This design was run with modified .lib files in place of the original ASAP7 PDK's. Gate delays, capacitances and power were changed (see the excerpt below), so these are not the results of the original ASAP7. The PDK's .lef, .gds and wire RC files are unchanged.

**config.mk**
```make
export PLATFORM = asap7
export DESIGN_NAME = multdiv_sequencer
export DESIGN_NICKNAME = d
export VERILOG_FILES = /design/src/rtl/mdu_pkg.sv /design/src/rtl/mdu_iter_counter.sv /design/src/rtl/multdiv_sequencer.sv
export SDC_FILE = /design/constraint.sdc
export NUM_CORES = 1
export LEC_CHECK = 0
export ABC_AREA = 0
export BUFFER_PORTS_ARGS = -buffer_cell BUFx2_ASAP7_75t_R
export CAP_MARGIN = 20
export CORE_ASPECT_RATIO = 1.1
export CORE_MARGIN = 1
export CORE_UTILIZATION = 53
export CORNER = WC
export DETAILED_ROUTE_END_ITERATION = 6
export PLACE_DENSITY = 0.78
export SLEW_MARGIN = 10
export SYNTH_ARGS = -nofsm -noshare
export SYNTH_HDL_FRONTEND = slang
export SYNTH_HIERARCHICAL = 1
export SYNTH_MINIMUM_KEEP_SIZE = 0
export SYNTH_SLANG_ARGS = --single-unit
export TNS_END_PERCENT = 30
export WC_NLDM_LIB_FILES = /design/modified/asap7sc7p5t_AO_RVT_SS_nldm_211120.lib /design/modified/asap7sc7p5t_INVBUF_RVT_SS_nldm_220122.lib /design/modified/asap7sc7p5t_OA_RVT_SS_nldm_211120.lib /design/modified/asap7sc7p5t_SIMPLE_RVT_SS_nldm_211120.lib /design/modified/asap7sc7p5t_SEQ_RVT_SS_nldm_220123.lib
```
**constraint.sdc**
```tcl
# times in ps, capacitances in fF
create_clock -name clk -period 463 [get_ports clk]
set_input_delay 0 -clock clk [delete_from_list [all_inputs] [get_ports clk]]
set_output_delay 0 -clock clk [all_outputs]
set_load 2 [all_outputs]
```
**src/rtl/mdu_pkg.sv**
```systemverilog
// Shared definitions for the multiply/divide unit, its sequencer and the main control FSM.
// Op encodings match the DivMultControl field the unit decodes.
package mdu_pkg;

  localparam logic [1:0] MDU_OP_HOLD = 2'b00;
  localparam logic [1:0] MDU_OP_MULT = 2'b01;
  localparam logic [1:0] MDU_OP_DIV  = 2'b10;

  localparam int MDU_MULT_CYCLES = 32;
  localparam int MDU_DIV_CYCLES  = 33;

  typedef enum logic [2:0] {
    ST_IDLE,
    ST_CLEAR,
    ST_RUN,
    ST_FINISH,
    ST_ABORT
  } mdu_state_e;

  function automatic logic mdu_op_valid(input logic [1:0] op);
    return (op == MDU_OP_MULT) || (op == MDU_OP_DIV);
  endfunction

endpackage

```
**src/rtl/mdu_iter_counter.sv**
```systemverilog
// Iteration counter for the multiply/divide sequencer.
// terminal flags the last counted cycle so the sequencer can leave RUN on that edge.
module mdu_iter_counter #(
  parameter int CNT_W = 6
) (
  input  logic             clk,
  input  logic             reset,
  input  logic             clear,
  input  logic             enable,
  input  logic [CNT_W-1:0] last,
  output logic             terminal
);

  logic [CNT_W-1:0] count;

  always_ff @(posedge clk) begin
    if (reset) begin
      count <= '0;
    end else if (clear) begin
      count <= '0;
    end else if (enable) begin
      count <= count + 1'b1;
    end
  end

  assign terminal = enable && (count == last);

endmodule

```
**src/rtl/multdiv_sequencer.sv**
```systemverilog
// Control sequencer for the iterative multiply/divide unit of the multicycle MIPS datapath.
// Clears the unit, runs it for the op's iteration count, then commits HI/LO or aborts on divide-by-zero.
module multdiv_sequencer
  import mdu_pkg::*;
#(
  parameter int MULT_CYCLES = MDU_MULT_CYCLES,
  parameter int DIV_CYCLES  = MDU_DIV_CYCLES,
  parameter int CNT_W       = 6
) (
  input  logic       clk,
  input  logic       reset,
  input  logic       start,
  input  logic [1:0] op,
  input  logic       hilo_rd,
  input  logic       mdu_divzero,
  output logic [1:0] mdu_ctrl,
  output logic       mdu_reset,
  output logic       busy,
  output logic       stall,
  output logic       hilo_we,
  output logic       done,
  output logic       div_zero_exc
);

  localparam logic [CNT_W-1:0] MULT_LAST = CNT_W'(MULT_CYCLES - 1);
  localparam logic [CNT_W-1:0] DIV_LAST  = CNT_W'(DIV_CYCLES - 1);

  mdu_state_e       state_q, state_d;
  logic [1:0]       op_q;
  logic             accept;
  logic             terminal;
  logic [CNT_W-1:0] last;

  // A start is only honoured from IDLE; anything else is dropped, never queued.
  assign accept = (state_q == ST_IDLE) && start && mdu_op_valid(op);
  assign last   = (op_q == MDU_OP_DIV) ? DIV_LAST : MULT_LAST;

  mdu_iter_counter #(.CNT_W(CNT_W)) u_iter_counter (
    .clk      (clk),
    .reset    (reset),
    .clear    (state_q == ST_CLEAR),
    .enable   (state_q == ST_RUN),
    .last     (last),
    .terminal (terminal)
  );

  always_ff @(posedge clk) begin
    if (reset) begin
      state_q <= ST_IDLE;
      op_q    <= MDU_OP_HOLD;
    end else begin
      state_q <= state_d;
      if (accept) begin
        op_q <= op;
      end
    end
  end

  // Divide-by-zero wins over the terminal count so a faulty divide never commits HI/LO.
  always_comb begin
    state_d      = state_q;
    mdu_ctrl     = MDU_OP_HOLD;
    mdu_reset    = reset;
    busy         = (state_q != ST_IDLE);
    hilo_we      = 1'b0;
    done         = 1'b0;
    div_zero_exc = 1'b0;
    case (state_q)
      ST_IDLE: begin
        if (accept) begin
          state_d = ST_CLEAR;
        end
      end
      ST_CLEAR: begin
        mdu_reset = 1'b1;
        state_d   = ST_RUN;
      end
      ST_RUN: begin
        mdu_ctrl = op_q;
        if ((op_q == MDU_OP_DIV) && mdu_divzero) begin
          state_d = ST_ABORT;
        end else if (terminal) begin
          state_d = ST_FINISH;
        end
      end
      ST_FINISH: begin
        hilo_we = 1'b1;
        done    = 1'b1;
        state_d = ST_IDLE;
      end
      ST_ABORT: begin
        mdu_reset    = 1'b1;
        div_zero_exc = 1'b1;
        state_d      = ST_IDLE;
      end
      default: begin
        state_d = ST_IDLE;
      end
    endcase
  end

  assign stall = hilo_rd & busy;

endmodule

```
**asap7_excerpts/config.mk**
```make
# Excerpt of asap7/config.mk
# The design's config.mk overrides what is set with ?=.
export DONT_USE_CELLS          = *x1p*_ASAP7* *xp*_ASAP7*
export DONT_USE_CELLS          += SDF* ICG*
export PLACE_DENSITY ?= 0.60
export MIN_ROUTING_LAYER       ?= M2
export MIN_CLK_ROUTING_LAYER   ?= M4
export MAX_ROUTING_LAYER       ?= M7
```
**asap7_excerpts/tech.lef**
```lef
# Excerpt of asap7/lef/asap7_tech_1x_201209.lef
LAYER M1
  TYPE ROUTING ;
  DIRECTION VERTICAL ;
  PITCH 0.036 ;
  WIDTH 0.018 ;
END M1
LAYER M2
  TYPE ROUTING ;
  DIRECTION HORIZONTAL ;
  WIDTH 0.018 ;
  PITCH 0.045 0.036 ;
END M2
LAYER M3
  TYPE ROUTING ;
  DIRECTION VERTICAL ;
  PITCH 0.036 ;
  WIDTH 0.018 ;
END M3
LAYER M4
  TYPE ROUTING ;
  DIRECTION HORIZONTAL ;
  PITCH 0.048 ;
  WIDTH 0.024 ;
END M4
LAYER M5
  TYPE ROUTING ;
  DIRECTION VERTICAL ;
  PITCH 0.048 ;
  WIDTH 0.024 ;
END M5
LAYER M6
  TYPE ROUTING ;
  DIRECTION HORIZONTAL ;
  PITCH 0.064 ;
  WIDTH 0.032 ;
END M6
LAYER M7
  TYPE ROUTING ;
  DIRECTION VERTICAL ;
  PITCH 0.064 ;
  WIDTH 0.032 ;
  TYPE ROUTING ;
  DIRECTION VERTICAL ;
END M7
# Excerpt of asap7/lef/asap7sc7p5t_28_R_1x_220121a.lef
SITE asap7sc7p5t
  CLASS CORE ;
  SIZE 0.054 BY 0.270 ;
END asap7sc7p5t
```
**asap7_excerpts/setRC.tcl**
```tcl
# Excerpt of asap7/setRC.tcl
# Resistance in kohm and capacitance in fF, per um of wire. Final timing uses extracted values instead.
set_layer_rc -layer M2 -resistance 4.62311E-02 -capacitance 1.84542E-01
set_layer_rc -layer M3 -resistance 3.63251E-02 -capacitance 1.53955E-01
set_layer_rc -layer M4 -resistance 2.03083E-02 -capacitance 1.89434E-01
set_layer_rc -layer M5 -resistance 1.93005E-02 -capacitance 1.71593E-01
set_layer_rc -layer M6 -resistance 1.18619E-02 -capacitance 1.76146E-01
set_layer_rc -layer M7 -resistance 1.25311E-02 -capacitance 1.47030E-01
set_wire_rc -signal -resistance 3.23151E-02 -capacitance 1.73323E-01
set_wire_rc -clock -resistance 5.13971E-02 -capacitance 1.44549E-01
```
**asap7_excerpts/modified/cells.lib**
```liberty
/* Modified .lib (not the original ASAP7 values) */
/* Excerpt of the modified library that the flow read. It holds, for a selection of cell families,
   the type with the most total area after synthesis of run 1. Some cells of the worst setup path
   after synthesis of run 1 are included. Some of that path's arcs have their delay table, with only
   the index points near the path's slews and loads. Where several tables fit an arc's edges, the
   slowest sets its delay; tables that set no delay on this path are left out. Further tables are
   examples, with their first few index points only. Units and nominal conditions, the same in each
   file, are given once. Everything else is left out. */
/* /design/modified/asap7sc7p5t_AO_RVT_SS_nldm_211120.lib (modified) */
library (asap7sc7p5t_AO_RVT_SS_nldm_211120) {
  delay_model : table_lookup;
  capacitive_load_unit (1,ff);
  leakage_power_unit : "1pW";
  time_unit : "1ps";
  voltage_unit : "1V";
  nom_voltage : 0.63;
  lu_table_template (delay_template_7x7_x1) {
    variable_1 : input_net_transition;
    variable_2 : total_output_net_capacitance;
  }
  cell (AOI211x1_ASAP7_75t_R) {
    area : 0.17496;
    leakage_power () {
      value : 1488.41;
    }
    pin (Y) {
      direction : output;
      function : "(!A1 * !B * !C) + (!A2 * !B * !C)";
      max_capacitance : 46.08;
    }
    pin (A1) {
      direction : input;
      capacitance : 0.600977;
      rise_capacitance : 0.598926;
      fall_capacitance : 0.600977;
    }
    pin (A2) {
      direction : input;
      capacitance : 0.665861;
      rise_capacitance : 0.658355;
      fall_capacitance : 0.665861;
    }
    pin (B) {
      direction : input;
      capacitance : 0.647892;
      rise_capacitance : 0.640992;
      fall_capacitance : 0.647892;
    }
    pin (C) {
      direction : input;
      capacitance : 0.714483;
      rise_capacitance : 0.714483;
      fall_capacitance : 0.712231;
    }
  }
  cell (AOI21x1_ASAP7_75t_R) {
    area : 0.11664;
    pin (Y) {
      direction : output;
      function : "(!A1 * !B) + (!A2 * !B)";
      max_capacitance : 23.04;
      timing () {
        related_pin : "A2";
        timing_sense : negative_unate;
        timing_type : combinational;
        cell_rise (delay_template_7x7_x1) {
          index_1 ("5, 10, 20");
          index_2 ("0.36, 0.72");
          values ( \
            "13.0113, 15.4315", \
            "14.4638, 16.9044", \
            "17.081, 19.575" \
          );
        }
      }
    }
    pin (A1) {
      direction : input;
      capacitance : 0.813265;
      rise_capacitance : 0.80644;
      fall_capacitance : 0.813265;
    }
    pin (A2) {
      direction : input;
      capacitance : 0.699428;
      rise_capacitance : 0.699428;
      fall_capacitance : 0.697651;
    }
    pin (B) {
      direction : input;
      capacitance : 0.842417;
      rise_capacitance : 0.842417;
      fall_capacitance : 0.84075;
    }
  }
}
/* /design/modified/asap7sc7p5t_INVBUF_RVT_SS_nldm_220122.lib (modified) */
library (asap7sc7p5t_INVBUF_RVT_SS_nldm_211120) {
  lu_table_template (delay_template_7x7_x1) {
    variable_1 : input_net_transition;
    variable_2 : total_output_net_capacitance;
  }
  cell (BUFx2_ASAP7_75t_R) {
    area : 0.0729;
    leakage_power () {
      value : 1131.54;
    }
    pin (Y) {
      direction : output;
      function : "A";
      max_capacitance : 92.16;
      timing () {
        related_pin : "A";
        timing_sense : positive_unate;
        timing_type : combinational;
        cell_rise (delay_template_7x7_x1) {
          index_1 ("5, 10");
          index_2 ("1.44, 2.88");
          values ( \
            "19.5257, 23.7638", \
            "21.0434, 25.3005" \
          );
        }
      }
    }
    pin (A) {
      direction : input;
      capacitance : 0.41533;
      rise_capacitance : 0.41533;
      fall_capacitance : 0.415227;
    }
  }
  cell (INVx1_ASAP7_75t_R) {
    area : 0.04374;
    leakage_power () {
      value : 742.516;
    }
    pin (Y) {
      direction : output;
      function : "!A";
      max_capacitance : 46.08;
      timing () {
        related_pin : "A";
        timing_sense : negative_unate;
        timing_type : combinational;
        cell_fall (delay_template_7x7_x1) {
          index_1 ("10, 20, 40");
          index_2 ("0.72, 1.44, 2.88");
          values ( \
            "12.247, 16.4395, 25.0239", \
            "16.252, 21.0611, 29.5956", \
            "21.9147, 28.7109, 38.9475" \
          );
        }
      }
    }
    pin (A) {
      direction : input;
      capacitance : 0.596129;
      rise_capacitance : 0.596129;
      fall_capacitance : 0.595455;
    }
  }
}
/* /design/modified/asap7sc7p5t_OA_RVT_SS_nldm_211120.lib (modified) */
library (asap7sc7p5t_OA_RVT_SS_nldm_211120) {
  lu_table_template (delay_template_7x7_x1) {
    variable_1 : input_net_transition;
    variable_2 : total_output_net_capacitance;
  }
  cell (OA211x2_ASAP7_75t_R) {
    area : 0.11664;
    leakage_power () {
      value : 1773.33;
    }
    pin (Y) {
      direction : output;
      function : "(A1 * B * C) + (A2 * B * C)";
      max_capacitance : 92.16;
      timing () {
        related_pin : "B";
        timing_sense : positive_unate;
        timing_type : combinational;
        when : "(A1 * !A2 * C)";
        cell_rise (delay_template_7x7_x1) {
          index_1 ("10, 20, 40, 80");
          index_2 ("1.44, 2.88");
          values ( \
            "39.4538, 45.8458", \
            "42.0435, 48.429", \
            "47.1232, 53.489", \
            "55.8002, 62.2524" \
          );
        }
      }
    }
    pin (A1) {
      direction : input;
      capacitance : 0.452518;
      rise_capacitance : 0.450054;
      fall_capacitance : 0.452518;
    }
    pin (A2) {
      direction : input;
      capacitance : 0.481403;
      rise_capacitance : 0.481403;
      fall_capacitance : 0.480953;
    }
    pin (B) {
      direction : input;
      capacitance : 0.364942;
      rise_capacitance : 0.364942;
      fall_capacitance : 0.359935;
    }
    pin (C) {
      direction : input;
      capacitance : 0.375156;
      rise_capacitance : 0.375156;
      fall_capacitance : 0.368269;
    }
  }
}
/* /design/modified/asap7sc7p5t_SIMPLE_RVT_SS_nldm_211120.lib (modified) */
library (asap7sc7p5t_SIMPLE_RVT_SS_nldm_211120) {
  lu_table_template (delay_template_7x7_x1) {
    variable_1 : input_net_transition;
    variable_2 : total_output_net_capacitance;
  }
  power_lut_template (power_template_7x7_x1) {
    variable_1 : input_transition_time;
    variable_2 : total_output_net_capacitance;
  }
  cell (AND3x1_ASAP7_75t_R) {
    area : 0.08748;
    leakage_power () {
      value : 1387.18;
    }
    pin (Y) {
      direction : output;
      function : "(A * B * C)";
      max_capacitance : 46.08;
      internal_power () {
        related_pin : "C";
        rise_power (power_template_7x7_x1) {
          index_1 ("5, 10");
          index_2 ("0.72, 1.44");
          values ( \
            "0.0936944, 0.0971761", \
            "0.0914583, 0.0948627" \
          );
        }
      }
    }
    pin (A) {
      direction : input;
      capacitance : 0.537695;
      rise_capacitance : 0.536105;
      fall_capacitance : 0.537695;
    }
    pin (B) {
      direction : input;
      capacitance : 0.50091;
      rise_capacitance : 0.50091;
      fall_capacitance : 0.491944;
    }
    pin (C) {
      direction : input;
      capacitance : 0.500136;
      rise_capacitance : 0.500136;
      fall_capacitance : 0.489437;
    }
  }
  cell (AND4x2_ASAP7_75t_R) {
    area : 0.11664;
    pin (Y) {
      direction : output;
      function : "(A * B * C * D)";
      max_capacitance : 92.16;
      timing () {
        related_pin : "D";
        timing_sense : positive_unate;
        timing_type : combinational;
        cell_rise (delay_template_7x7_x1) {
          index_1 ("5, 10, 20");
          index_2 ("1.44, 2.88, 5.76");
          values ( \
            "41.744, 47.6786, 57.3013", \
            "42.71, 48.6326, 58.2762", \
            "44.2534, 50.1686, 59.8355" \
          );
        }
      }
    }
    pin (A) {
      direction : input;
      capacitance : 0.54088;
      rise_capacitance : 0.540479;
      fall_capacitance : 0.54088;
    }
    pin (B) {
      direction : input;
      capacitance : 0.499942;
      rise_capacitance : 0.499942;
      fall_capacitance : 0.490597;
    }
    pin (C) {
      direction : input;
      capacitance : 0.496386;
      rise_capacitance : 0.496386;
      fall_capacitance : 0.486152;
    }
    pin (D) {
      direction : input;
      capacitance : 0.513705;
      rise_capacitance : 0.513705;
      fall_capacitance : 0.502308;
    }
  }
  cell (NAND2x1_ASAP7_75t_R) {
    area : 0.08748;
    leakage_power () {
      value : 683.333;
    }
    pin (Y) {
      direction : output;
      function : "(!A) + (!B)";
      max_capacitance : 46.08;
      timing () {
        related_pin : "B";
        timing_sense : negative_unate;
        timing_type : combinational;
        cell_rise (delay_template_7x7_x1) {
          index_1 ("10, 20, 40, 80");
          index_2 ("2.88, 5.76");
          values ( \
            "27.512, 45.536", \
            "30.9109, 49.0408", \
            "38.0458, 56.0935", \
            "51.0467, 70.6008" \
          );
        }
      }
    }
    pin (A) {
      direction : input;
      capacitance : 0.721421;
      rise_capacitance : 0.721421;
      fall_capacitance : 0.696088;
    }
    pin (B) {
      direction : input;
      capacitance : 0.721066;
      rise_capacitance : 0.720995;
      fall_capacitance : 0.721066;
    }
  }
  cell (NOR2x1_ASAP7_75t_R) {
    area : 0.08748;
    leakage_power () {
      value : 933.246;
    }
    pin (Y) {
      direction : output;
      function : "(!A * !B)";
      max_capacitance : 46.08;
      timing () {
        related_pin : "A";
        timing_sense : negative_unate;
        timing_type : combinational;
        cell_rise (delay_template_7x7_x1) {
          index_1 ("5, 10");
          index_2 ("0.72, 1.44");
          values ( \
            "9.2035, 12.2726", \
            "10.2807, 13.3725" \
          );
        }
      }
    }
    pin (A) {
      direction : input;
      capacitance : 1.07183;
      rise_capacitance : 1.04092;
      fall_capacitance : 1.07183;
    }
    pin (B) {
      direction : input;
      capacitance : 1.08945;
      rise_capacitance : 1.08945;
      fall_capacitance : 1.08748;
    }
  }
  cell (OR3x1_ASAP7_75t_R) {
    area : 0.08748;
    leakage_power () {
      value : 841.218;
    }
    pin (Y) {
      direction : output;
      function : "(A) + (B) + (C)";
      max_capacitance : 46.08;
    }
    pin (A) {
      direction : input;
      capacitance : 0.499753;
      rise_capacitance : 0.499753;
      fall_capacitance : 0.499079;
    }
    pin (B) {
      direction : input;
      capacitance : 0.464922;
      rise_capacitance : 0.458921;
      fall_capacitance : 0.464922;
    }
    pin (C) {
      direction : input;
      capacitance : 0.465396;
      rise_capacitance : 0.457266;
      fall_capacitance : 0.465396;
    }
  }
  cell (OR4x1_ASAP7_75t_R) {
    area : 0.10206;
    pin (Y) {
      direction : output;
      function : "(A) + (B) + (C) + (D)";
      max_capacitance : 46.08;
      timing () {
        related_pin : "B";
        timing_sense : positive_unate;
        timing_type : combinational;
        cell_fall (delay_template_7x7_x1) {
          index_1 ("10, 20");
          index_2 ("0.72, 1.44");
          values ( \
            "41.9342, 46.7995", \
            "43.3095, 48.1791" \
          );
        }
      }
    }
    pin (A) {
      direction : input;
      capacitance : 0.504129;
      rise_capacitance : 0.504129;
      fall_capacitance : 0.501565;
    }
    pin (B) {
      direction : input;
      capacitance : 0.463991;
      rise_capacitance : 0.458168;
      fall_capacitance : 0.463991;
    }
    pin (C) {
      direction : input;
      capacitance : 0.460326;
      rise_capacitance : 0.453132;
      fall_capacitance : 0.460326;
    }
    pin (D) {
      direction : input;
      capacitance : 0.477701;
      rise_capacitance : 0.468915;
      fall_capacitance : 0.477701;
    }
  }
  cell (XOR2x1_ASAP7_75t_R) {
    area : 0.17496;
    pin (Y) {
      direction : output;
      function : "(A * !B) + (!A * B)";
      max_capacitance : 46.08;
      timing () {
        related_pin : "B";
        timing_sense : positive_unate;
        timing_type : combinational;
        when : "!A";
        cell_rise (delay_template_7x7_x1) {
          index_1 ("40, 80, 160");
          index_2 ("0.72, 1.44");
          values ( \
            "39.5638, 44.7406", \
            "48.4015, 53.6655", \
            "60.6956, 66.0097" \
          );
        }
      }
    }
    pin (A) {
      direction : input;
      capacitance : 1.08384;
      rise_capacitance : 1.08384;
      fall_capacitance : 1.07128;
    }
    pin (B) {
      direction : input;
      capacitance : 1.08976;
      rise_capacitance : 1.08976;
      fall_capacitance : 1.05403;
    }
  }
  cell (XOR2x2_ASAP7_75t_R) {
    area : 0.16038;
    leakage_power () {
      value : 3258.61;
    }
    pin (Y) {
      direction : output;
      function : "(A * !B) + (!A * B)";
      max_capacitance : 92.16;
      internal_power () {
        related_pin : "B";
        when : "!A";
        rise_power (power_template_7x7_x1) {
          index_1 ("5, 10");
          index_2 ("1.44, 2.88");
          values ( \
            "0.190975, 0.196816", \
            "0.189803, 0.195409" \
          );
        }
      }
    }
    pin (A) {
      direction : input;
      capacitance : 0.652386;
      rise_capacitance : 0.6033;
      fall_capacitance : 0.652386;
    }
    pin (B) {
      direction : input;
      capacitance : 0.69389;
      rise_capacitance : 0.69389;
      fall_capacitance : 0.687727;
    }
  }
}
/* /design/modified/asap7sc7p5t_SEQ_RVT_SS_nldm_220123.lib (modified) */
library (asap7sc7p5t_SEQ_RVT_SS_nldm_220123) {
  lu_table_template (delay_template_7x7) {
    variable_1 : input_net_transition;
    variable_2 : total_output_net_capacitance;
  }
  power_lut_template (passive_power_template_7x1) {
    variable_1 : input_transition_time;
  }
  cell (DFFHQNx1_ASAP7_75t_R) {
    area : 0.2916;
    leakage_power () {
      value : 3053.79;
    }
    pin (QN) {
      direction : output;
      function : "IQN";
      max_capacitance : 46.08;
      timing () {
        related_pin : "CLK";
        timing_sense : non_unate;
        timing_type : rising_edge;
        cell_rise (delay_template_7x7) {
          index_1 ("5, 10, 20");
          index_2 ("0.72, 1.44, 2.88");
          values ( \
            "47.5365, 52.8089, 61.4423", \
            "48.7833, 54.0522, 62.6896", \
            "51.3227, 56.5881, 65.2223" \
          );
        }
      }
    }
    pin (CLK) {
      direction : input;
      capacitance : 0.366243;
      rise_capacitance : 0.366185;
      fall_capacitance : 0.366243;
      internal_power () {
        when : "(!D * !QN)";
        fall_power (passive_power_template_7x1) {
          index_1 ("5, 10");
          values ( \
            "0.62731, 0.624387" \
          );
        }
      }
    }
    pin (D) {
      direction : input;
      capacitance : 0.430275;
      rise_capacitance : 0.430275;
      fall_capacitance : 0.425299;
    }
    ff (IQN,IQNN) {
      clocked_on : "CLK";
      next_state : "!D";
    }
  }
}
```
# results with the modified .lib
; Cells and area after synthesis of run 1, for the excerpt's cell types
[synth_cell_usage]
columns = cell_type, n, total_area_um2
row1 = DFFHQNx1, 11, 3.208
row2 = XOR2x2, 5, 0.802
row3 = AND3x1, 9, 0.787
row4 = NAND2x1, 6, 0.525
row5 = OR3x1, 6, 0.525
row6 = INVx1, 10, 0.437
row7 = OA211x2, 3, 0.350
row8 = BUFx2, 4, 0.292
row9 = NOR2x1, 3, 0.262
row10 = AOI211x1, 1, 0.175
row11 = XOR2x1, 1, 0.175
row12 = AND4x2, 1, 0.117
row13 = AOI21x1, 1, 0.117
row14 = OR4x1, 1, 0.102
row15 = other types (10), 19, 1.997
row16 = total, 81, 9.871

; Worst setup path after synthesis of run 1, arc by arc
; OpenSTA, ideal clock, no wires.
[synth_launch]
path_kind = reg-to-reg
launch_clk_at_ps = 0.0
[synth_arcs]
columns = cell_type, arc, edge_in_out, input_slew_ps, output_load_fF, arc_delay_ps, out_arrival_ps
row1 = DFFHQNx1, CLK to QN, rise to rise, 0.0, 1.10, 49.0, 49.0
row2 = INVx1, A to Y, rise to fall, 23.3, 1.64, 23.6, 72.6
row3 = NAND2x1, B to Y, fall to rise, 26.4, 5.63, 50.5, 123.1
row4 = XOR2x1, B to Y, rise to rise, 89.0, 0.36, 47.2, 170.3
row5 = OA211x2, B to Y, rise to rise, 26.4, 0.38, 39.0, 209.3
row6 = OA211x2, C to Y, rise to rise, 16.8, 0.51, 37.3, 246.5
row7 = AND4x2, D to Y, rise to rise, 17.7, 0.60, 40.4, 287.0
row8 = INVx1, A to Y, rise to fall, 16.2, 0.46, 13.1, 300.1
row9 = OR4x1, B to Y, fall to fall, 11.7, 0.70, 42.0, 342.1
row10 = AOI21x1, A2 to Y, fall to rise, 17.1, 0.43, 16.8, 358.9
[synth_capture]
t_arrival_ps = 358.9
required_ps = 442.4
slack_ps = 83.5

# results with the modified .lib
==> results.md, run 1 <==
Placement:
- Port buffering added 14 buffers.
- The half-perimeter wire length of the detailed placement result is 119 um.
- Before CTS, the worst setup slack after placement is 67.8 ps.
- In this run the cell area measured after placement is 11.2 um2.
- The final weighted congestion in routability-driven placement is 0.469.

Worst setup path:
- Traced cell by cell, the critical path runs through INVx1, NAND2x1, XOR2x1, OA211x2, OA211x2, AND4x2, INVx1, OR4x1, AOI21x1.
- The maximum fanout along the worst path is 8.
- The worst setup path is launched from a register.
- The highest-delay cell along the critical path is DFFHQNx1.
- For the worst setup path, the data required time is 495 ps.
- The highest cell delay on the worst timing path is 56 ps.
- The data arrival time of the worst path is 423 ps.
- The capturing element type of the critical path is a register.
- The worst setup path is of the reg -> reg kind.

Timing:
- Counting I/O delays and the setup requirement, the final critical path takes 391 ps.
- The post-route worst setup slack is 72.5 ps.
- The total setup violations reported at the end of the flow is 0.
- The fmax is 2.56 GHz.
- Setup repair after global routing left no endpoint under its margin.
- The share of the clock period used by the worst path is 84.3%.
- The total count of hold-check failures in the final report is 0.
- The clock tree skew after final layout is 2.33 ps.
- The final-report max-slew violation count is 0.
- The slew at the pin closest to its max-slew limit is 98.7 ps.
- Setup total negative slack on the finished layout was measured at 0 ps.
- The worst pin sits at a relative slew slack of 69.2%.

Power:
- The total power is 0.0563 mW.
- VDD sags by at most 1.27 mV.
- In this run the static leakage power is 128 nW.
- For this design the ratio of total power to cell area is 4790 nW/um2.

Floorplan:
- The area of the die is 39.9 um2.
- The vertical extent of the die is 6.53 um.
- The count of boundary I/O pins is 15.
- The floorplan die width is 6.11 um.
- The area of the core is 17.5 um2.
- The floorplan has 16 rows.
- Once the floorplan was initialized, standard cells occupied 56.4% of the core.

CTS:
- The number of clock buffers added by TritonCTS is 3.
- The number of gates resized after CTS was 0.
- The insertion delay of the later-clocked pin in the worst-skew pair is 45 ps.
- TritonCTS built the clock tree.
- In this run the number of H-tree levels came out at 1.
- The number of setup buffers added after CTS is 0.
- The cts-stage hold buffer count is 4.
- Counting along the longest clock path gives a buffer depth of 2.
- The total clock sinks is 11.
- The clock slew seen by the registers of the worst setup and hold paths is 24 ps.
- CTS placed an instance of BUFx2 at the clock tree root.

Synth:
- The number of nets produced by synthesis is 88.
- The sequential area share after synthesis is 32.5%.
- The most instantiated flip-flop cell in the synthesis netlist is DFFHQNx1.
- The proportion of netlist area held by the largest area contributor is 32.5%.
- For this run, the number of Yosys warnings is 33.
- After synthesis the cells add up to 9.87 um2.
- The fraction of synthesis flops using an asynchronous set or reset pin is 0%.
- The average instance area after synthesis is 0.122 um2.
- Synthesis instantiated 24 different standard cells from the library.
- Synthesis handed over a netlist of 81 instances.
- The synthesized design spends more area on one cell type than any other, namely DFFHQNx1.
- The number of synthesized register bits is 11.
- Yosys attributes the largest share of cell area to DFFHQNx1 (32%), XOR2x2 (8.1%), AND3x1 (8.0%).

Route:
- After detailed routing, the total wire length is 152 um.
- The detailed router finished its first iteration with 3 violations.
- The average vias per placed instance is 5.24.
- The via count is 671.
- The wire length on M3 is 78 um.
- For this block, wires on M2 add up to 52 um.
- In the detailed route, the total length drawn on M4 is 13 um.
- The first detailed-routing pass took 2 iterations.
- The count of nets left with antenna violations once routing finished came out at 0.
- After detailed routing, the average wire length per cell comes to 1.19 um.
- The detailed-route DRC error count is 0.

Finish:
- The final design area excluding fillers is 11.7 um2.
- The filler cell count in the final layout is 119.
- Cells fill 67.1% of the core in the end.
- For this run, the post-layout net count is 104.
- The repair_antennas step left the layout with diodes totalling 0.
- From synthesis to final layout, the design area changed by 18.9%.
- In the final layout, the share of cells above drive strength 1 is 42.7%.

Hold path:
- The tightest min-delay check is of the in -> reg type.

Outcome:
- The flow ran to the end, and the final reports show no timing, DRC or antenna violations.

Global routing:
- Global routing consumed, over all layers together, 5.25% of the routing resources.
- After global routing the overflow that remains totals 0.
- The via count of the first global-routing pass is 731.
- The first-pass GRT wire length is 265 um.
- Entering global routing, the biggest net connects 9 pins.

Job:
- The count of maximum capacitance violations is 0.
==> power by group <==
| group | switching, mW | internal [mW] |
|---|---|---|
| Sequential | 0.000926 | 0.0323 |
| Combinational | 0.00378 | 0.00499 |
| Clock | 0.00659 | 0.00757 |
| Total | 0.0113 | 0.0448 |
==> layout by cell type (no fill, tap or decap), types with 2 or more instances in the layout <==
cell	n
AND3x1	9
OA21x2	2
OR3x1	6
OA211x2	3
NAND2x1	6
BUFx2	22
XOR2x2	5
DFFHQNx1	11
NOR2x1	3
OAI21x1	3
INVx1	10
AND2x2	5
OR2x2	2
==> flip-flops by register name (all words and copies together) (netlist names) <==
name and flops:
op_q 2, u_iter_counter/count 6, state_q 3
==> worst paths after layout <==
path | from | to | slack, ps | cells past startpoint
setup / recovery | op_q[1] | state_q[0] | 72 | 9
hold / removal | reset | state_q[0] | 0.8 | 3
setup reg to reg | op_q[1] | state_q[0] | 72 | 9
hold reg to reg | op_q[1] | op_q[1] | 68 | 2
==> kinds of logic after synthesis <==
kind of cell	synth area share, %
compound gates	14.5
xor+xnor	9.90
buf+inv	11.2
flops	32.5
simple gates	31.9
==> synth_stat cells (3+ instances only) <==
library cell   n
NAND2x1        6
INVx1         10
DFFHQNx1      11
OAI21x1        3
XOR2x2         5
OR3x1          6
AND2x2         5
NOR2x1         3
OA211x2        3
BUFx2          4
AND3x1         9
==> metrics by stage <==
step                instances  hold WS, ps
CTS                       128         1.66
floorplan                  81         10.1
global route              128         1.70
finish                    128        0.841
global placement          120         32.6
detailed placement        120         33.3
==> routing by layer <==
layer,part of all wire [%],global-route usage [%],vias up
M6,0,0,0
M2,34,9.80,337
M3,51,10.9,29
M4,8.6,2.00,12
M5,5.3,2.84,0
M1,-,-,293
M7,0,0,-
==> final cells by class <==
| class | count | area, um2 | share of cell area [%] |
|---|---|---|---|
| Clock buffer | 4 | 0.292 | 2.48 |
| Inverter | 10 | 0.437 | 3.73 |
| Multi-Input combinational cell | 53 | 5.55 | 47.3 |
| Sequential cell | 11 | 3.21 | 27.3 |
| Tap cell | 32 | 0.933 | 7.95 |
| Timing Repair Buffer | 18 | 1.31 | 11.2 |
==> critical path: cells and delay by family, from the launching register on <==
kind	cells	cell delay (ps)
and+or+nand+nor	3	138
DFF	1	56
buffers and inverters	2	39
xor gates and xnor gates	1	49
AOI/OAI and AO/OA	3	95
(Power assumes the default switching activity.)
==> run 2, diff against run 1 <==
ABC_AREA = 1   (was 0)
CORE_UTILIZATION = 55   (was 53)
PLACE_DENSITY = 0.79   (was 0.78)
clock period = 365 ps   (was 463 ps; I/O delays follow)
# results with the modified .lib
==> results.md, run 2 <==
Power:
- The highest ir drop seen on vdd is 2.50 mV.
- The leakage power total is 130 nW.
- The total power is 0.116 mW.
- The power density over the cells is 8220 nW/um2.

CTS:
- After clock tree synthesis, the flow added hold-fix buffers numbering 4.
- The CTS tree is done.
- The cell sitting at the root of the clock tree is a BUFx2.
- In this run the number of H-tree levels came out at 1.
- Counting along the longest clock path gives a buffer depth of 2.
- The number of setup buffers added after CTS is 0.
- The number of cells upsized or downsized after cts is 0.
- The clock slew seen by the registers of the worst setup and hold paths is 22 ps.
- TritonCTS created 3 clock buffers.
- For the worst-skew pair, the clock arrives at the later sink with an insertion delay of 44 ps.
- The total clock sinks is 11.

Finish:
- The number of flip-flops in the largest register is 6.
- The largest registers in the layout are u_iter_counter/count x6, state_q x3, op_q x2.
- Leaving out fill and tap cells, the most frequent cells in the layout are BUFx2 (22), INVx1 (15), NOR2x1 (12).
- The repair_antennas step left the layout with diodes totalling 0.
- The most common library cell in the layout ignoring fill and taps is BUFx2.
- After the last flow step, the layout net total stands at 123.
- The layout overhead on the synthesized area is 17.6%.
- For this run, the share of the core covered by cells in the final layout is 69.6%.
- More flip-flops sit in one register than any other, and that register is u_iter_counter/count.
- With fillers left out, the area of the finished cells amounts to 14.1 um2.
- After filler insertion, the fill cell instance count of the layout stands at 119.
- The share of post-route cells with drive strength above 1 is 35.7%.
- The final cell count without fillers is 149.

Timing:
- Setup repair after global routing left no endpoint under its margin.
- The clock tree skew after final layout is 3.05 ps.
- The share of the clock period used by the worst path is 93.9%.
- Measured against its own limit, the worst slew margin works out to 70.4%.
- The final-report max-slew violation count is 0.
- The fmax is 2.92 GHz.
- The total negative setup slack is 0 ps.
- Setup violations remaining at the end of the flow were counted as 0.
- The total count of hold-check failures in the final report came to 0.
- The slew at the pin closest to its max-slew limit is 94.9 ps.
- The worst path needs 343 ps of the cycle, external delays included.

Worst setup path:
- The maximum fanout along the worst path is 8.
- The critical path required time is 398 ps.
- The worst setup path is captured at a register.
- The slowest stage of the critical path is the DFFHQNx1 cell.
- Traced cell by cell, the critical path runs through INVx1, NOR2x1, INVx2, INVx1, AOI22x1, AND3x1, AND2x4, INVx1, NAND3x1, NAND2x1, NOR2x1.
- The type of element launching the critical path is a register.
- The data arrival time of the worst path is 376 ps.
- In this run the critical register-to-register path is captured at state_q[0].
- Setup slack on the worst reg-to-reg path comes out at 22 ps.
- The most common cell type on the critical path is INVx1.
- The worst setup path is of the reg -> reg kind.
- For the worst flop-to-flop path, the logic depth is 11.
- The largest single stage delay on the critical path is 63 ps.
- In this run the critical register-to-register path is launched from op_q[0].

Synth:
- The fraction of synthesis flops using an asynchronous set or reset pin is 0%.
- Summing every instance area after synthesis gives 12.0 um2.
- The largest total area in the synthesized netlist belongs to DFFHQNx1.
- The sequential area share after synthesis is 26.7%.
- Sorting the synthesized cells by how often they occur yields INVx1 (16), NOR2x1 (12), DFFHQNx1 (11).
- The count of warnings emitted by yosys is 33.
- The gate count after technology mapping is 96.
- Summed over its instances, the top area cell type makes up 26.7% of the synthesized netlist area.
- The library cell with the highest instance count after synthesis is INVx1.
- The average instance area after synthesis is 0.125 um2.
- The most instantiated flip-flop cell in the synthesis netlist is DFFHQNx1.
- Ranked by total cell area, the synthesized netlist is headed by DFFHQNx1 (27%), NOR3x1 (9.3%), NOR2x1 (8.7%).
- The number of distinct library cells after synthesis is 26.
- The number of nets produced by synthesis is 103.
- The synthesized design contains 11 register bits.

Global routing:
- Entering global routing, the biggest net connects 9 pins.
- The total grt overflow is 0.
- The global-route usage over all layers is 5.37%.
- The via count of the first global-routing pass is 837.
- The first global-routing pass estimated 316 um of wire.

Floorplan:
- The initialized floorplan defines 17 standard-cell rows.
- The die is 6.90 um tall.
- The count of boundary I/O pins is 15.
- The area of the die is 44.6 um2.
- The area of the core is 20.3 um2.
- For this configuration, the core starts out at a cell density of 59.2%.
- The floorplan die width is 6.46 um.

Route:
- The wire length on M3 is 88 um.
- The top layer used by detailed routing is M5.
- After detailed routing, the average wire length per cell comes to 1.16 um.
- The first-pass iteration count of the detailed router is 2.
- For this block, wires on M2 add up to 62 um.
- The number of routed nets with antenna violations is 0.
- Across all layers, the routed design uses 765 vias.
- The routed length on M4 is 10 um.
- The average vias per placed instance is 5.13.
- The wire length reported by the detailed router is 173 um.
- After detailed routing, the number of remaining DRC violations is 0.
- The iteration-0 DRC count of the detailed router is 1.

Placement:
- The half-perimeter wire length of the detailed placement result is 150 um.
- At the end of routability-driven placement, the weighted congestion stood at 0.524.
- The count of placed standard cells including taps is 141.
- In this run the cell area measured after placement is 13.6 um2.
- The quantity of I/O buffers inserted on ports is 14.

Hold path:
- The worst hold path was traced through 4 stages.
- The startpoint identified for the worst hold timing path is op[0].
- The path with the worst hold slack has its endpoint at op_q[1].
- The worst hold path belongs to the class in -> reg.

Job:
- Across the run, the number of max-cap violations was 0.

Outcome:
- The run finished with clean final reports.
==> run 2: metal layers <==
layer	track usage, %	vias up
M6	0	0
M7	0	-
M4	1.13	13
M5	3.53	0
M3	11.1	23
M1	-	331
M2	10.3	398
==> run 2: worst max-delay path by stage <==
stage / from / to / slack, ps
after floorplan: op_q[0] / state_q[0] / 23
after global placement: op_q[0] / state_q[0] / 28
after detailed placement: op_q[0] / state_q[0] / 19
after CTS: op_q[0] / state_q[0] / 22
after global routing: op_q[0] / state_q[0] / 6
final: op_q[0] / state_q[0] / 22
==> run 2: logic make-up after synthesis <==
group / share of synthesized area [%]
and+or+nand+nor: 48.4
buffers and inverters: 13.1
DFF: 26.7
AOI/OAI and AO/OA: 9.09
xor gates and xnor gates: 2.79
==> run 2: report_power, final <==
part | internal, mW | switching (mW) | total, mW
logic | 0.0219 | 0.0250 | 0.0471
registers | 0.0471 | 0.00438 | 0.0515
clock network | 0.00960 | 0.00803 | 0.0176
==> run 2: worst max-delay path: cells and delay by family, from the launching register on <==
| kind | cells | cell delay [ps] |
|---|---|---|
| flops | 1 | 63 |
| buf+inv | 4 | 116 |
| simple gates | 6 | 126 |
| compound gates | 1 | 25 |
==> run 2: area by class of cell <==
cell class / instances / area (um2) / area share, %
multi-input combinational: 61 / 7.25 / 51.2
sequential: 11 / 3.21 / 22.7
timing repair buffer: 20 / 1.49 / 10.5
tap: 34 / 0.991 / 7.01
inverter: 19 / 0.919 / 6.49
clock buffer: 4 / 0.292 / 2.06
==> run 2: stage by stage <==
step | setup slack, ps | hold slack [ps]
finish | 22.4 | 8.25
global route | 5.88 | 9.62
CTS | 22.1 | 8.22
detailed placement | 19.4 | 39.4
global placement | 27.8 | 38.9
floorplan | 23.2 | 17.3
==> run 3, diff against run 2 <==
CTS_BUF_LIST = BUFx16f_ASAP7_75t_R   (was not set)
TNS_END_PERCENT = 50   (was 30)
# results with the modified .lib
==> results.md, run 3 (same netlist as run 2, synthesis figures left out) <==
Floorplan:
- The core region is 20.3 um2.
- The floorplan has 17 rows.
- For this configuration, the core starts out at a cell density of 59.2%.
- During I/O placement, the number of pins put on the boundary was 15.
- The floorplan step set the die width to 6.46 um.
- The die covers 44.6 um2.
- The die is 6.90 um tall.

CTS:
- The insertion delay of the later-clocked pin in the worst-skew pair is 37 ps.
- The CTS root buffer is BUFx16f.
- Buffers inserted during clock tree synthesis total 3.
- After clock tree synthesis, the clock-pin slew on the worst setup and hold paths is 9 ps.
- The cts-stage hold buffer count is 0.
- The maximum count of clock buffers along a single path is 2.
- The H-tree depth is 1.
- In this run the post-CTS setup repair buffer count came out at 0.
- CTS saw 11 sinks.
- TritonCTS built the clock tree.

Timing:
- Setup repair after global routing left no endpoint under its margin.
- The final hold slack is 0.488 ps.
- The post-route minimum period is 341 ps.
- The total setup violations reported at the end of the flow is 0.
- Dividing the final minimum period by the clock period gives 93.5%.
- Measured against its own limit, the worst slew margin works out to 70.2%.
- For this run, the top clock speed supported by timing is 2.93 GHz.
- The final-report max-slew violation count came to 0.
- The total count of hold-check failures in the final report is 0.
- For the pin with the worst max-slew slack, the measured transition is 95.5 ps.
- For the final routed database, the setup TNS stands at 0 ps.
- Across the routed clock network, the largest skew measured is 1.06 ps.

Worst setup path:
- Walking the worst path, the cells encountered are INVx2, NOR2x1, INVx3, INVx1, AOI22x1, AND3x1, AND2x4, INVx1, NAND3x1, NAND2x1, NOR2x1.
- The number of buffers and inverters on the critical path is 4.
- The data arrival time of the worst path is 365 ps.
- The critical register-to-register path startpoint is op_q[0].
- The slack of the worst reg-to-reg path is 24 ps.
- For this design, the slowest cell found on the critical path is DFFHQNx1.
- The endpoint identified for the worst register-to-register timing path is state_q[0].
- The capturing element type of the critical path is a register.
- The critical path required time is 389 ps.
- Grouping stages by cell kind, the critical path spends the most delay in simple AND/OR/NAND/NOR gates.
- The worst setup path is launched from a register.
- The number of cells on the worst reg-to-reg path is 11.
- The kind of critical path is reg -> reg.
- For this run, the slowest stage of the critical path takes 64 ps.
- Of all nets on the critical path, the largest fanout is 8.

Finish:
- The layout overhead on the synthesized area is 21.3%.
- Cells fill 71.8% of the core in the end.
- The most common library cell in the layout ignoring fill and taps is INVx1.
- More flip-flops sit in one register than any other, and that register is u_iter_counter/count.
- In the layout the commonest cells are INVx1 (15), BUFx2 (14), NOR2x1 (12).
- In the final layout, the registers with the most flip-flops are u_iter_counter/count x6, state_q x3, op_q x2.
- The number of flip-flops in the largest register is 6.
- The share of post-route cells with drive strength above 1 is 33.3%.
- 0 antenna diodes ended up in the layout.
- The number of nets at the end of the flow is 119.
- The filler cell count in the final layout is 112.
- The finished layout holds 145 standard cells, fillers aside.

Route:
- The wire length on M2 is 65 um.
- The routed length on M4 is 12 um.
- For this run, design rule violations remaining after detail routing come to 0.
- The number of routed nets with antenna violations is 0.
- For this block, the routed nets add up to 188 um of wire.
- The wire length on M3 is 98 um.
- The average vias per placed instance is 5.34.
- The post-detailed-route wirelength per cell is 1.30 um.
- The final route contains 775 vias.
- For this block, the initial DRC count from the detailed router was 9.
- The first-pass iteration count of the detailed router is 2.

Global routing:
- In the global route stage, overall resource usage came out at 5.82%.
- The total grt overflow is 0.
- The via count of the first global-routing pass is 829.
- The first global-routing pass estimated 330 um of wire.
- The pin count of the biggest net entering global routing is 9.

Outcome:
- The run finished with clean final reports.

Power:
- The internal power component is 0.119 mW.
- The total power is 0.160 mW.
- The power share of the sequential group is 32.6%.
- The clock network is responsible for 38.0% of the overall power.
- The leakage power total is 139 nW.
- The highest ir drop seen on vdd is 4.35 mV.
- The power density over the cells is 11000 nW/um2.
- Per report_power, the combinational group accounts for 29.4% of the total.
- In this run the power spent charging and discharging nets is 0.0412 mW.
- The net switching fraction of the power is 25.7%.

Placement:
- The count of buffers added on input and output ports is 14.
- In this run, placement finished with an instance count of 141.
- The congestion estimate from routability-driven global placement came to 0.524.
- The half-perimeter wire length of the detailed placement result is 150 um.

Job:
- Across the run, the number of max-cap violations was 0.

Hold path:
- The worst hold path endpoint is op_q[1].
- The number of stages on the worst hold path is 3.
- The startpoint identified for the worst hold timing path is op[0].
- The path category of the worst min-delay check is in -> reg.
run 3: changes by cell type in the layout (fill, tap and decap cells not counted), sizes merged:
cell	before	now
INV	19	20
BUF	24	19
run 3: power by group through the flow:
stage | registers [mW] | logic [mW] | clock network [mW]
floorplan | 0.0514 | 0.0448 | 0
global placement | 0.0527 | 0.0462 | 0
detailed placement | 0.0528 | 0.0468 | 0
CTS | 0.0522 | 0.0473 | 0.0612
global route | 0.0526 | 0.0494 | 0.0628
finish | 0.0522 | 0.0472 | 0.0610
run 3: worst register-to-register path, stage delays in order, from the launching register on:
cell and delay (ps):
DFFHQNx1 64, INVx2 28, NOR2x1 18, INVx3 30, INVx1 31, AOI22x1 30, AND3x1 37, AND2x4 22
INVx1 15, NAND3x1 25, NAND2x1 18, NOR2x1 11
run 3: worst max-delay path by stage:
stage | slack, ps | startpoint | endpoint | cells after the start
floorplan | 23 | op_q[0] | state_q[0] | 11
global placement | 28 | op_q[0] | state_q[0] | 11
detailed placement | 19 | op_q[0] | state_q[0] | 11
CTS | 3 | op_q[0] | state_q[0] | 11
global route | 9 | op_q[0] | state_q[0] | 11
finish | 24 | op_q[0] | state_q[0] | 11
run 3: metal layers:
metal,GRT usage [%],part of all wire [%],up-vias
M1,-,-,323
M2,10.5,35,413
M3,12.4,52,26
M4,1.70,6.4,13
M5,3.62,5.9,0
M6,0,0,0
M7,0,0,-
run 3: through the flow:
step	instance area, um2	setup WS, ps
after floorplan	12.0	23.2
after global placement	13.6	27.8
after detailed placement	13.6	19.4
after CTS	14.6	3.22
after global routing	14.6	9.12
final	14.6	23.6
run 3: area by class of cell:
class / instances / area, um2 / share of cell area (%)
Sequential cell: 11 / 3.21 / 22.0
Tap cell: 34 / 0.991 / 6.79
Clock buffer: 3 / 0.962 / 6.59
Inverter: 19 / 0.948 / 6.49
Multi-Input combinational cell: 61 / 7.25 / 49.7
Clock inverter: 1 / 0.0437 / 0.300
Timing Repair Buffer: 16 / 1.20 / 8.19
run 3: repair_timing:
item	in CTS	in global routing
gates resized for setup	0	2
endpoints found under the setup margin	0	1
endpoints found under the hold margin	0	0
